**src/rtl/fetch_buffer.sv**
```systemverilog
// Decoupling queue between fetch and decode: stores whole fetch packets and
// issues one instruction (or one fault marker) per cycle in program order.
module fetch_buffer #(
  parameter int DEPTH   = 4,
  parameter int FETCH_W = 2,
  parameter int ADDR_W  = 32,
  parameter int INSTR_W = 32
) (
  input  logic                       clk_i,
  input  logic                       rst_ni,
  input  logic                       flush_i,
  input  logic                       in_valid_i,
  output logic                       in_ready_o,
  input  logic [ADDR_W-1:0]          in_pc_i,
  input  logic [FETCH_W-1:0]         in_mask_i,
  input  logic [FETCH_W*INSTR_W-1:0] in_data_i,
  input  logic                       in_fault_i,
  output logic                       out_valid_o,
  input  logic                       out_ready_i,
  output logic [ADDR_W-1:0]          out_pc_o,
  output logic [INSTR_W-1:0]         out_instr_o,
  output logic                       out_fault_o,
  output logic [$clog2(DEPTH+1)-1:0] occupancy_o
);

  localparam int PTR_W  = $clog2(DEPTH);
  localparam int CNT_W  = $clog2(DEPTH+1);
  localparam int SLOT_W = (FETCH_W > 1) ? $clog2(FETCH_W) : 1;

  logic [ADDR_W-1:0]               pc_q   [DEPTH];
  logic [FETCH_W-1:0][INSTR_W-1:0] data_q [DEPTH];
  logic [FETCH_W-1:0]              mask_q [DEPTH];
  logic [DEPTH-1:0]                fault_q;
  logic [PTR_W-1:0]                rd_q, wr_q;
  logic [CNT_W-1:0]                count_q;

  logic [FETCH_W-1:0] head_mask, rem_next;
  logic [SLOT_W-1:0]  slot;
  logic               head_fault, push, pop, retire;

  assign head_mask  = mask_q[rd_q];
  assign head_fault = fault_q[rd_q];

  // The head entry's mask is cleared in place as slots issue, so it doubles
  // as the remaining mask; a fresh entry at the head starts with its full mask.
  always_comb begin
    slot = '0;
    for (int i = FETCH_W - 1; i >= 0; i--) begin
      if (head_mask[i]) slot = SLOT_W'(i);
    end
  end

  assign rem_next = head_mask & ~(FETCH_W'(1) << slot);

  assign in_ready_o  = (count_q < CNT_W'(DEPTH));
  assign out_valid_o = (count_q != '0);
  assign occupancy_o = count_q;

  // Empty packets without a fault carry nothing to issue, so they are not stored.
  assign push   = in_valid_i & in_ready_o & ~flush_i & ((|in_mask_i) | in_fault_i);
  assign pop    = out_valid_o & out_ready_i & ~flush_i;
  assign retire = pop & (head_fault | ~(|rem_next));

  assign out_pc_o    = out_valid_o ? (pc_q[rd_q] + ADDR_W'({slot, 2'b00})) : '0;
  assign out_instr_o = (out_valid_o & ~head_fault) ? data_q[rd_q][slot] : '0;
  assign out_fault_o = out_valid_o & head_fault;

  always_ff @(posedge clk_i) begin
    if (push) begin
      pc_q[wr_q]   <= in_pc_i;
      data_q[wr_q] <= in_data_i;
    end
  end

  always_ff @(posedge clk_i or negedge rst_ni) begin
    if (!rst_ni) begin
      count_q <= '0;
      rd_q    <= '0;
      wr_q    <= '0;
      fault_q <= '0;
      for (int i = 0; i < DEPTH; i++) mask_q[i] <= '0;
    end else if (flush_i) begin
      count_q <= '0;
      rd_q    <= '0;
      wr_q    <= '0;
    end else begin
      if (push) begin
        mask_q[wr_q]  <= in_mask_i;
        fault_q[wr_q] <= in_fault_i;
        wr_q          <= wr_q + PTR_W'(1);
      end
      // A push never targets the head slot while entries are queued, so the
      // in-place mask update cannot collide with the write above.
      if (pop) begin
        if (retire) rd_q <= rd_q + PTR_W'(1);
        else        mask_q[rd_q] <= rem_next;
      end
      case ({push, retire})
        2'b10:   count_q <= count_q + CNT_W'(1);
        2'b01:   count_q <= count_q - CNT_W'(1);
        default: count_q <= count_q;
      endcase
    end
  end

endmodule

```
**config.mk**
```make
export PLATFORM = asap7
export DESIGN_NAME = fetch_buffer
export DESIGN_NICKNAME = d
export VERILOG_FILES = /design/src/rtl/fetch_buffer.sv
export SDC_FILE = /design/constraint.sdc
export NUM_CORES = 1
export LEC_CHECK = 0
export BUFFER_PORTS_ARGS = -buffer_cell BUFx2_ASAP7_75t_R
export CAP_MARGIN = 20
export CORE_ASPECT_RATIO = 1.5
export CORE_MARGIN = 1.2
export CORE_UTILIZATION = 65
export CORNER = WC
export CTS_CLUSTER_SIZE = 14
export DETAILED_ROUTE_END_ITERATION = 8
export GPL_ROUTABILITY_DRIVEN = 0
export PLACE_DENSITY = 0.87
export SLEW_MARGIN = 20
export SYNTH_ARGS = -nofsm -noshare
export SYNTH_HDL_FRONTEND = slang
export SYNTH_SLANG_ARGS = --single-unit
```
**constraint.sdc**
```tcl
# times in ps, capacitances in fF
create_clock -name clk_i -period 1500 [get_ports clk_i]
set_clock_uncertainty 5 [all_clocks]
set_input_delay 225 -clock clk_i [delete_from_list [all_inputs] [get_ports clk_i]]
set_output_delay 225 -clock clk_i [all_outputs]
set_load 3 [all_outputs]
```
==> results of run 1 <==
through the flow:
stage                     total power, W  worst slack (ps)  utilization [%]  std cells  hold slack [ps]
after floorplan                0.0007055             731.9                -       2255            96.29
after global placement         0.0007392             457.6            67.35       2435            99.21
after detailed placement       0.0007453             449.7            67.35       2435            99.03
after CTS                      0.0009501             314.6            69.90       2475            100.2
after global routing           0.0009818             276.1            70.66       2488            103.3
final                          0.0009531             313.2            70.66       2488            99.46
state kept, by name, indices dropped and copies added (netlist names):
register / flops
pc_q: 128
rd_q: 2
mask_q: 8
occupancy_o: 3
data_q: 256
wr_q: 2
fault_q: 4
cells by family after synthesis:
kind of cell / Yosys count
and+or+nand+nor: 758
AOI/OAI and AO/OA: 697
xor gates and xnor gates: 26
DFF: 403
other: 1
buffers and inverters: 352
cell type report:
type / instances / area, um2 / share of cell area [%]
clock buffer: 39 / 10.92 / 3.568
clock inverter: 1 / 0.1458 / 0.04764
inverter: 149 / 6.605 / 2.158
multi-input combinational: 1481 / 144.6 / 47.24
sequential: 403 / 119.2 / 38.94
tap: 188 / 5.482 / 1.791
tie: 19 / 0.8311 / 0.2716
timing repair buffer: 208 / 18.30 / 5.979
layer usage:
layer / wire length (um) / global-route usage (%)
M5: 152 / 2.402
M4: 592 / 2.711
M3: 2803 / 25.49
M2: 2005 / 27.35
M6: 0 / 0
M7: 0 / 0
worst paths after layout:
kind                                from             end  cells past startpoint
max                              rd_q[0]    out_pc_o[25]                     10
min                        data_q[1][44]   data_q[1][44]                      2
max in group asynchronous         rst_ni       mask_q[1]                      1
max reg2reg                      rd_q[0]  occupancy_o[1]                      9
min reg2reg                data_q[1][44]   data_q[1][44]                      2
min in group asynchronous         rst_ni         wr_q[1]                      1
cells in the final DEF (no fill, tap or decap), drive strengths merged, types with 3 or more instances in the layout:
master	Yosys	routed
AND5	7	7
INV	149	150
NOR2	402	402
NAND3	3	3
AOI22	7	7
NAND2	155	155
AOI21	3	3
OA211	169	169
OR2	48	48
OAI21	39	39
XOR2	15	15
XNOR2	11	11
OA22	4	4
TIEHI	1	19
OA21	9	9
AND2	60	60
AO211	27	27
DFFASRHQN	19	19
AND3	31	31
AND4	12	12
DFFHQN	384	384
OR3	36	36
AOI211	4	4
BUF	203	247
AO21	429	429
OA222	4	4
worst register-to-register path, delay by kind of cell, from the launching register on:
| kind | cells | stage delay, ps |
|---|---|---|
| buf+inv | 3 | 418 |
| compound gates | 3 | 193 |
| simple gates | 3 | 144 |
| flops | 1 | 84 |
where the power goes:
part	switching [W]	total [W]	internal, W
Clock	0.0000875	0.000207	0.000120
Sequential	0.0000523	0.000424	0.000370
Combinational	0.000147	0.000322	0.000172
Total	0.000287	0.000953	0.000662
==> impl_metrics.yaml, run 1 <==
cts:
  cts_root_buffer: "BUFx8"
  cts_setup_buffers: 0
  cts_buffer_depth: 3
  ctsResizeCount: 0
  h-tree-depth: 2
  clk_latency_ps: 126
  clk_pin_slew_ps: 18
  holdBufCountCts: 0
  clock-sinks: 403
  numCtsBuffers: 34
  cts_tree: "built"
detailed_routing:
  firstDrtPassIters: 4
  viasPerCell: 7.576
  detail_route.wl_per_cell_um: 2.232
  ant_nets: 0
  routed_wl_um: 5554
  drt-initial-drc-count: 484
  drcViolationCount: 0
  vias: 18850
cells_and_area:
  nNetsFinal: 2400
  syn_to_final_growth_pct: 7.157
  final_area_um2: 306.0
  diodes: 0
  fill_cells: 2104
  drive_above_1_share_pct: 25.78
logic_synthesis:
  synthTopCellsByArea: "DFFHQNx1 (39%), AO21x1 (13%), NOR2x1 (12%)"
  ys.flop_type: "DFFHQNx1"
  synth.cell_area_um2: 285.6
  yosys.area_share.simple_pct: 23.68
  synth_area_per_cell_um2: 0.1277
  yosysSeqAreaShare_pct: 41.73
  netlist_instances: 2237
  synth_comb_area_leader: "compound AO/OA/AOI/OAI gates"
  synthDistinctLibCells: 37
  synth_commonest_cells: "AO21x1 (429), NOR2x1 (402), DFFHQNx1 (384), BUFx2 (191), OA211x2 (169)"
  ys_seq_elements: 403
  async_flop_share_pct: 4.715
  synth_compound_area_share_pct: 25.43
  post-synth-top-area-cell: "DFFHQNx1"
  synth-xor-area-share_pct: 1.506
  yosysWarnings: 1
  synth.most_common_cell: "AO21x1"
  post-synth-top-area-fraction_pct: 39.21
  synth_adder_area_share_pct: 0
placed_design:
  portBuffers: 173
  hpwl_um: 3529
  placed_cell_area_um2: 291.7
flow_run:
  maxCapViolCount: 0
floorplan:
  die_area_um2: 547.8
  fp.dieH_um: 28.07
  start_util_pct: 65.94
  io_pins: 174
  coreArea_um2: 433.1
  rows: 94
  fp.dieW_um: 19.51
outcome:
  status: "completed"
critical_path:
  path_buf_inv: 3
  critPathTopFamily: "buffers and inverters"
  worstPathArrival_ps: 957
  crit_type: "flip-flop to output pin"
  critPathMaxFanout: 82
  crit_path_end_kind: "output pin"
  crit_required_ps: 1270
  crit_chain: "BUFx5 -> BUFx2 -> NAND2x1 -> OA211x2 -> AOI211x1 -> AND4x2 -> AND4x2 -> AO21x1 -> AND3x1 -> BUFx2"
  slowest_stage: "BUFx2"
  slowest_delay_ps: 153
  r2r_slack_ps: 626
  start_kind: "flip-flop"
grt:
  track_usage_pct: 11.94
  grt.overflow.total: 0
  grt_pass1_wl_um: 8810
  grt_max_degree: 108
  grt_pass1_vias: 17720
sta:
  fin_crit_sh_pct: 79.12
  setup-tns-final_ps: 0
  hold_viol_final: 0
  setup_violations: 0
  rsz0062_at_grt: "false"
  max_freq_mhz: 842.6
  layout_min_cycle_time_ps: 1187
  tightest_slew_ps: 248.5
  finalMaxSlewViolations: 0
  relSlewSlack_pct: 22.36
pwr:
  power_density_mw_per_mm2: 3114
  ir_drop_v: 0.001361
  power_leakage_nw: 3622
min_path:
  hold_path.class: "flip-flop to flip-flop"
Power figures use the tool's default switching activity.
==> run 2, diff against run 1 <==
--- a/config.mk
+++ b/config.mk
@@ -9,12 +9,12 @@
 export CAP_MARGIN = 20
 export CORE_ASPECT_RATIO = 1.5
 export CORE_MARGIN = 1.2
-export CORE_UTILIZATION = 65
+export CORE_UTILIZATION = 55
 export CORNER = WC
 export CTS_CLUSTER_SIZE = 14
 export DETAILED_ROUTE_END_ITERATION = 8
 export GPL_ROUTABILITY_DRIVEN = 0
-export PLACE_DENSITY = 0.87
+export PLACE_DENSITY = 0.79
 export SLEW_MARGIN = 20
 export SYNTH_ARGS = -nofsm -noshare
 export SYNTH_HDL_FRONTEND = slang
==> constraint.sdc (replaced) <==
# times in ps, capacitances in fF
create_clock -name clk_i -period 1010 [get_ports clk_i]
set_clock_uncertainty 5 [all_clocks]
set_input_delay 151.5 -clock clk_i [delete_from_list [all_inputs] [get_ports clk_i]]
set_output_delay 151.5 -clock clk_i [all_outputs]
set_load 3 [all_outputs]
==> run 2 against run 1 <==
- clock power up 50%
- hold slack worse by 57 ps
- via count down 0.28%
- sequential power up 49%
- design area about the same
- non-clock buffer count up 7
- sequential share of layout area about the same
- power up 48%
- flip-flop and latch count unchanged
- largest cell class unchanged
- highest routed layer unchanged
==> impl_metrics.yaml, run 2 (synthesis gave the netlist of run 1 again) <==
outcome:
  status: "completed"
cells_and_area:
  regMostFlops: "data_q"
  largest_reg_flops: 256
  final_area_um2: 306.3
  nNetsFinal: 2407
  fill_cells: 2529
  final_cell_mix: "AO21x1 (429), NOR2x1 (402), DFFHQNx1 (384)"
  diodes: 0
  reg_top3: "data_q x256, pc_q x128, mask_q x8"
  fin_cells: 2515
  drive_above_1_share_pct: 26.14
  syn_to_final_growth_pct: 7.239
  mostFrequentLayoutCell: "AO21x1"
cts:
  numCtsBuffers: 34
  clock-sinks: 403
  cts_root_buffer: "BUFx8"
  cts_buffer_depth: 3
  h-tree-depth: 2
  clk_latency_ps: 127
  cts_tree: "built"
  clk_pin_slew_ps: 19
pwr:
  power_w: 0.001415
  power_leakage_nw: 3602
  p_switching_w: 0.0004320
  pwr-share-comb_pct: 33.5
  p_int_w: 0.0009791
  pwr-share-clk_pct: 22.0
  netSwitchingFraction_pct: 30.53
  p_seq_share_pct: 44.5
  ir_drop_v: 0.002002
  power_density_mw_per_mm2: 4619
grt:
  grt_pass1_wl_um: 9175
  grt.overflow.total: 0
  grt_max_degree: 84
  grt_pass1_vias: 17710
  track_usage_pct: 10.95
min_path:
  hold_path.class: "input pin to asynchronous set/reset pin"
sta:
  rsz0062_at_grt: "false"
  setup-tns-final_ps: 0
  layout_min_cycle_time_ps: 990.5
  setup_violations: 0
  whs_ps: 42.65
  max_freq_mhz: 1010
  fin_crit_sh_pct: 98.07
  finalMaxSlewViolations: 0
  relSlewSlack_pct: 22.92
  hold_viol_final: 0
  tightest_slew_ps: 246.7
critical_path:
  reg2reg_from: "rd_q[0]"
  slowest_stage: "BUFx2"
  crit_path_end_kind: "output pin"
  slowest_delay_ps: 126
  crit_type: "flip-flop to output pin"
  crit_required_ps: 854
  worstPathArrival_ps: 834
  critPathMaxFanout: 82
  path_buf_inv: 4
  crit_chain: "BUFx3 -> BUFx2 -> BUFx6f -> NAND2x1 -> OA211x2 -> OR3x1 -> OA211x2 -> BUFx2"
  critPathTopFamily: "buffers and inverters"
  start_kind: "flip-flop"
  startpoint: "rd_q[0]"
detailed_routing:
  viasPerCell: 7.474
  vias: 18800
  ant_nets: 0
  detail_route.wl_per_cell_um: 2.343
  drcViolationCount: 0
  firstDrtPassIters: 4
  drt-initial-drc-count: 405
  routed_wl_um: 5892
floorplan:
  start_util_pct: 55.99
  fp.dieH_um: 30.31
  coreArea_um2: 510.1
  die_area_um2: 636.6
  io_pins: 174
  rows: 102
  fp.dieW_um: 21.01
flow_run:
  maxCapViolCount: 0
placed_design:
  portBuffers: 173
  hpwl_um: 3967
  dpl.cell_count: 2465
  placed_cell_area_um2: 293.2
## run 2: cell types whose count changed in the layout (fill, tap and decap cells not counted), moves of 2 or more
cell	previous run	this run
BUFx2	184	196
BUFx3	1	9
BUFx6f	14	7
BUFx24	3	1
## run 2: final cells by class
class | instances | area (um2) | area share, %
timing repair buffer | 215 | 17.64 | 5.760
tap | 204 | 5.949 | 1.942
sequential | 403 | 119.2 | 38.91
clock buffer | 41 | 10.82 | 3.532
tie | 19 | 0.8311 | 0.2714
clock inverter | 3 | 0.6707 | 0.2190
inverter | 149 | 6.605 | 2.157
multi-input combinational | 1481 | 144.6 | 47.21
## run 2: timing repair
item	CTS	global route
setup buffers	2	0
resized for setup	0	1
hold buffers	0	0
cloned	0	0
endpoints found under the setup margin	6	16
## run 2: worst paths after layout
| kind | cells past startpoint | end | slack [ps] |
|---|---|---|---|
| setup reg to reg | 8 | occupancy_o[1] | 309 |
| max in group asynchronous | 1 | rd_q[1] | 916 |
| min in group clk_i | 2 | occupancy_o[2] | 49 |
| hold reg to reg | 2 | pc_q[2][23] | 100 |
| hold / removal | 1 | wr_q[1] | 43 |
| setup / recovery | 8 | out_instr_o[4] | 20 |
## run 2: power by group through the flow
stage | registers [W] | clock network, W | logic, W
2_1_floorplan | 0.000630 | 0 | 0.000416
4_1_cts | 0.000630 | 0.000314 | 0.000475
5_1_grt | 0.000636 | 0.000325 | 0.000500
3_3_place_gp | 0.000637 | 0 | 0.000466
6_report | 0.000630 | 0.000311 | 0.000474
3_5_place_dp | 0.000639 | 0 | 0.000472
## run 2: per-stage QoR
stage,setup WS (ps),util (%)
after floorplan,315.4,-
after global placement,137.7,57.48
after detailed placement,125.5,57.48
after CTS,11.77,59.76
after global routing,1.885,60.04
final,19.51,60.04
## run 2: worst register-to-register path: stages (launching register included)
cell and delay, ps:
DFFASRHQNx1 114, INVx4 91, BUFx2 124, AOI211x1 57, OA22x2 56, AOI21x1 70
NOR3x1 63, OR4x1 68, NAND2x1 19
## run 2: metal layers
layer  share of wire (%)  wire length, um  GRT usage, %
M5                   3.2              189         2.556
M3                    52             3065         24.04
M4                   9.1              536         2.222
M7                     0                0             0
M6                     0                0             0
M2                    36             2100         24.11
==> run 3, diff against run 2 <==
==> constraint.sdc (replaced) <==
# times in ps, capacitances in fF
create_clock -name clk_i -period 1010 [get_ports clk_i]
set_clock_uncertainty 5 [all_clocks]
set_input_delay 202 -clock clk_i [delete_from_list [all_inputs] [get_ports clk_i]]
set_output_delay 202 -clock clk_i [all_outputs]
set_load 3 [all_outputs]
==> run 3 against run 2 <==
- global-route usage is essentially flat
- power is essentially flat
- flip-flop and latch count is the same
- combinational power is essentially flat
- clock-buffer cell count shrank 1
- clock power is essentially flat
- non-clock buffer count shrank 2
- sequential share of layout area grew 0.14 points
- register-to-register slack gained 17 ps
- die area is the same
- largest power group unchanged
- highest routed layer unchanged
==> impl_metrics.yaml, run 3 (synthesis gave the netlist of run 1 again) <==
outcome:
  status: "completed"
floorplan:
  fp.dieH_um: 30.31
  io_pins: 174
  coreArea_um2: 510.1
  rows: 102
  fp.dieW_um: 21.01
  die_area_um2: 636.6
  start_util_pct: 55.99
grt:
  grt_pass1_vias: 17720
  use_m3_pct: 24.16
  grt_pass1_wl_um: 9174
  grt_max_degree: 75
  track_usage_pct: 10.97
  grt.overflow.total: 0
  grtUsagem2_pct: 23.54
  busiest_layer: "M3"
  m4_usage_pct: 2.572
sta:
  rsz0062_at_grt: "false"
  layout_min_cycle_time_ps: 993.2
  relSlewSlack_pct: 22.42
  setup_violations: 0
  hold_viol_final: 0
  fin_crit_sh_pct: 98.33
  final.setup.worst_slack_ps: 16.83
  finalMaxSlewViolations: 0
  tightest_slew_ps: 248.3
  max_freq_mhz: 1007
  setup-tns-final_ps: 0
cts:
  clock-sinks: 403
  cts_root_buffer: "BUFx8"
  cts_setup_buffers: 0
  cts_buffer_depth: 3
  clk_latency_ps: 125
  holdBufCountCts: 0
  h-tree-depth: 2
  numCtsBuffers: 34
  clk_pin_slew_ps: 19
  cts_tree: "built"
min_path:
  hold_path.class: "input pin to asynchronous set/reset pin"
critical_path:
  worstPathArrival_ps: 786
  crit_type: "flip-flop to output pin"
  critPathMaxFanout: 47
  crit_required_ps: 803
  r2r_slack_ps: 326
  timing.rr.end: "occupancy_o[1]"
  rr_worst_depth: 9
  crit_path_end_kind: "output pin"
  reg2reg_from: "rd_q[0]"
  startpoint: "rd_q[0]"
  start_kind: "flip-flop"
  cp-endpoint: "out_pc_o[26]"
cells_and_area:
  nNetsFinal: 2406
  diodes: 0
  regArea_um2: 119.2
  syn_to_final_growth_pct: 6.851
  reg_top3: "data_q x256, pc_q x128, mask_q x8"
  fin_cells: 2511
  regMostFlops: "data_q"
  multi_input_comb_area_um2: 144.7
  mostFrequentLayoutCell: "AO21x1"
  drive_above_1_share_pct: 25.96
  largest_reg_flops: 256
  final_cell_mix: "AO21x1 (429), NOR2x1 (402), DFFHQNx1 (384)"
  fill_cells: 2529
pwr:
  power_leakage_nw: 3546
  ir_drop_v: 0.001762
  power_w: 0.001415
  power_density_mw_per_mm2: 4638
placed_design:
  pre_cts_ws_ps: 87.75
  dpl.cell_count: 2467
  hpwl_um: 3956
  portBuffers: 173
detailed_routing:
  drt-initial-drc-count: 389
  ant_nets: 0
  viasPerCell: 7.500
  m4WireLength_um: 582
  wl_m3_um: 3089
  drcViolationCount: 0
  routed_wl_um: 5943
  vias: 18830
  firstDrtPassIters: 4
  detail_route.wl_per_cell_um: 2.367
  wl_m2_um: 2074
flow_run:
  maxCapViolCount: 0
==> run 3: critical path, stage by stage (launching register included) <==
cell and delay (ps):
DFFASRHQNx1 92, BUFx6f 60, INVx5 58, BUFx3 77, OAI21x1 33, AO21x1 58, AND3x1 59, AND5x1 66
XNOR2x2 56, AND2x2 29, BUFx2 37
==> run 3: metrics by stage <==
stage               utilization, %  hold WS [ps]  area, um2
CTS                          59.70         91.01      304.5
finish                       59.82         95.06      305.2
floorplan                        -         96.29      286.4
global route                 59.82         91.16      305.2
global placement             57.51         99.12      293.3
detailed placement           57.51         98.95      293.3
==> run 3: final cells by class <==
class	count	area share, %
well taps	204	1.949
clock inverters	1	0.04778
inverters	149	2.169
repair buffers	213	5.495
clock buffers	40	3.602
flip-flops and latches	403	39.05
multi-input cells	1482	47.41
tie cells	19	0.2723
==> run 3: how the worst min path moves through the flow <==
stage                        from             end  slack [ps]  cells past startpoint
detailed placement  data_q[1][57]   data_q[1][57]          99                      2
global placement    data_q[1][44]   data_q[1][44]          99                      2
floorplan           data_q[1][62]   data_q[1][62]          96                      2
global route               rst_ni  occupancy_o[0]          91                      1
finish                     rst_ni      fault_q[3]          95                      1
CTS                        rst_ni      fault_q[3]          91                      1
==> run 3: where the power goes <==
part	internal, W	switching [W]	total [W]	leakage (nW)
combinational	0.000253	0.000221	0.000476	2040
sequential	0.000550	0.0000778	0.000629	1270
clock	0.000178	0.000132	0.000310	240
==> run 3: metal layers <==
| metal | vias to the layer above | share of wire (%) |
|---|---|---|
| M7 | - | 0 |
| M6 | 0 | 0 |
| M5 | 0 | 3.3 |
| M4 | 132 | 9.8 |
| M3 | 1022 | 52 |
| M2 | 10170 | 35 |
| M1 | 7505 | - |
==> run 3: what timing repair did <==
action | in CTS | in global routing
gates resized for setup | 4 | 6
pin swaps | 0 | 1
gates cloned | 0 | 1
setup endpoints to repair | 18 | 20
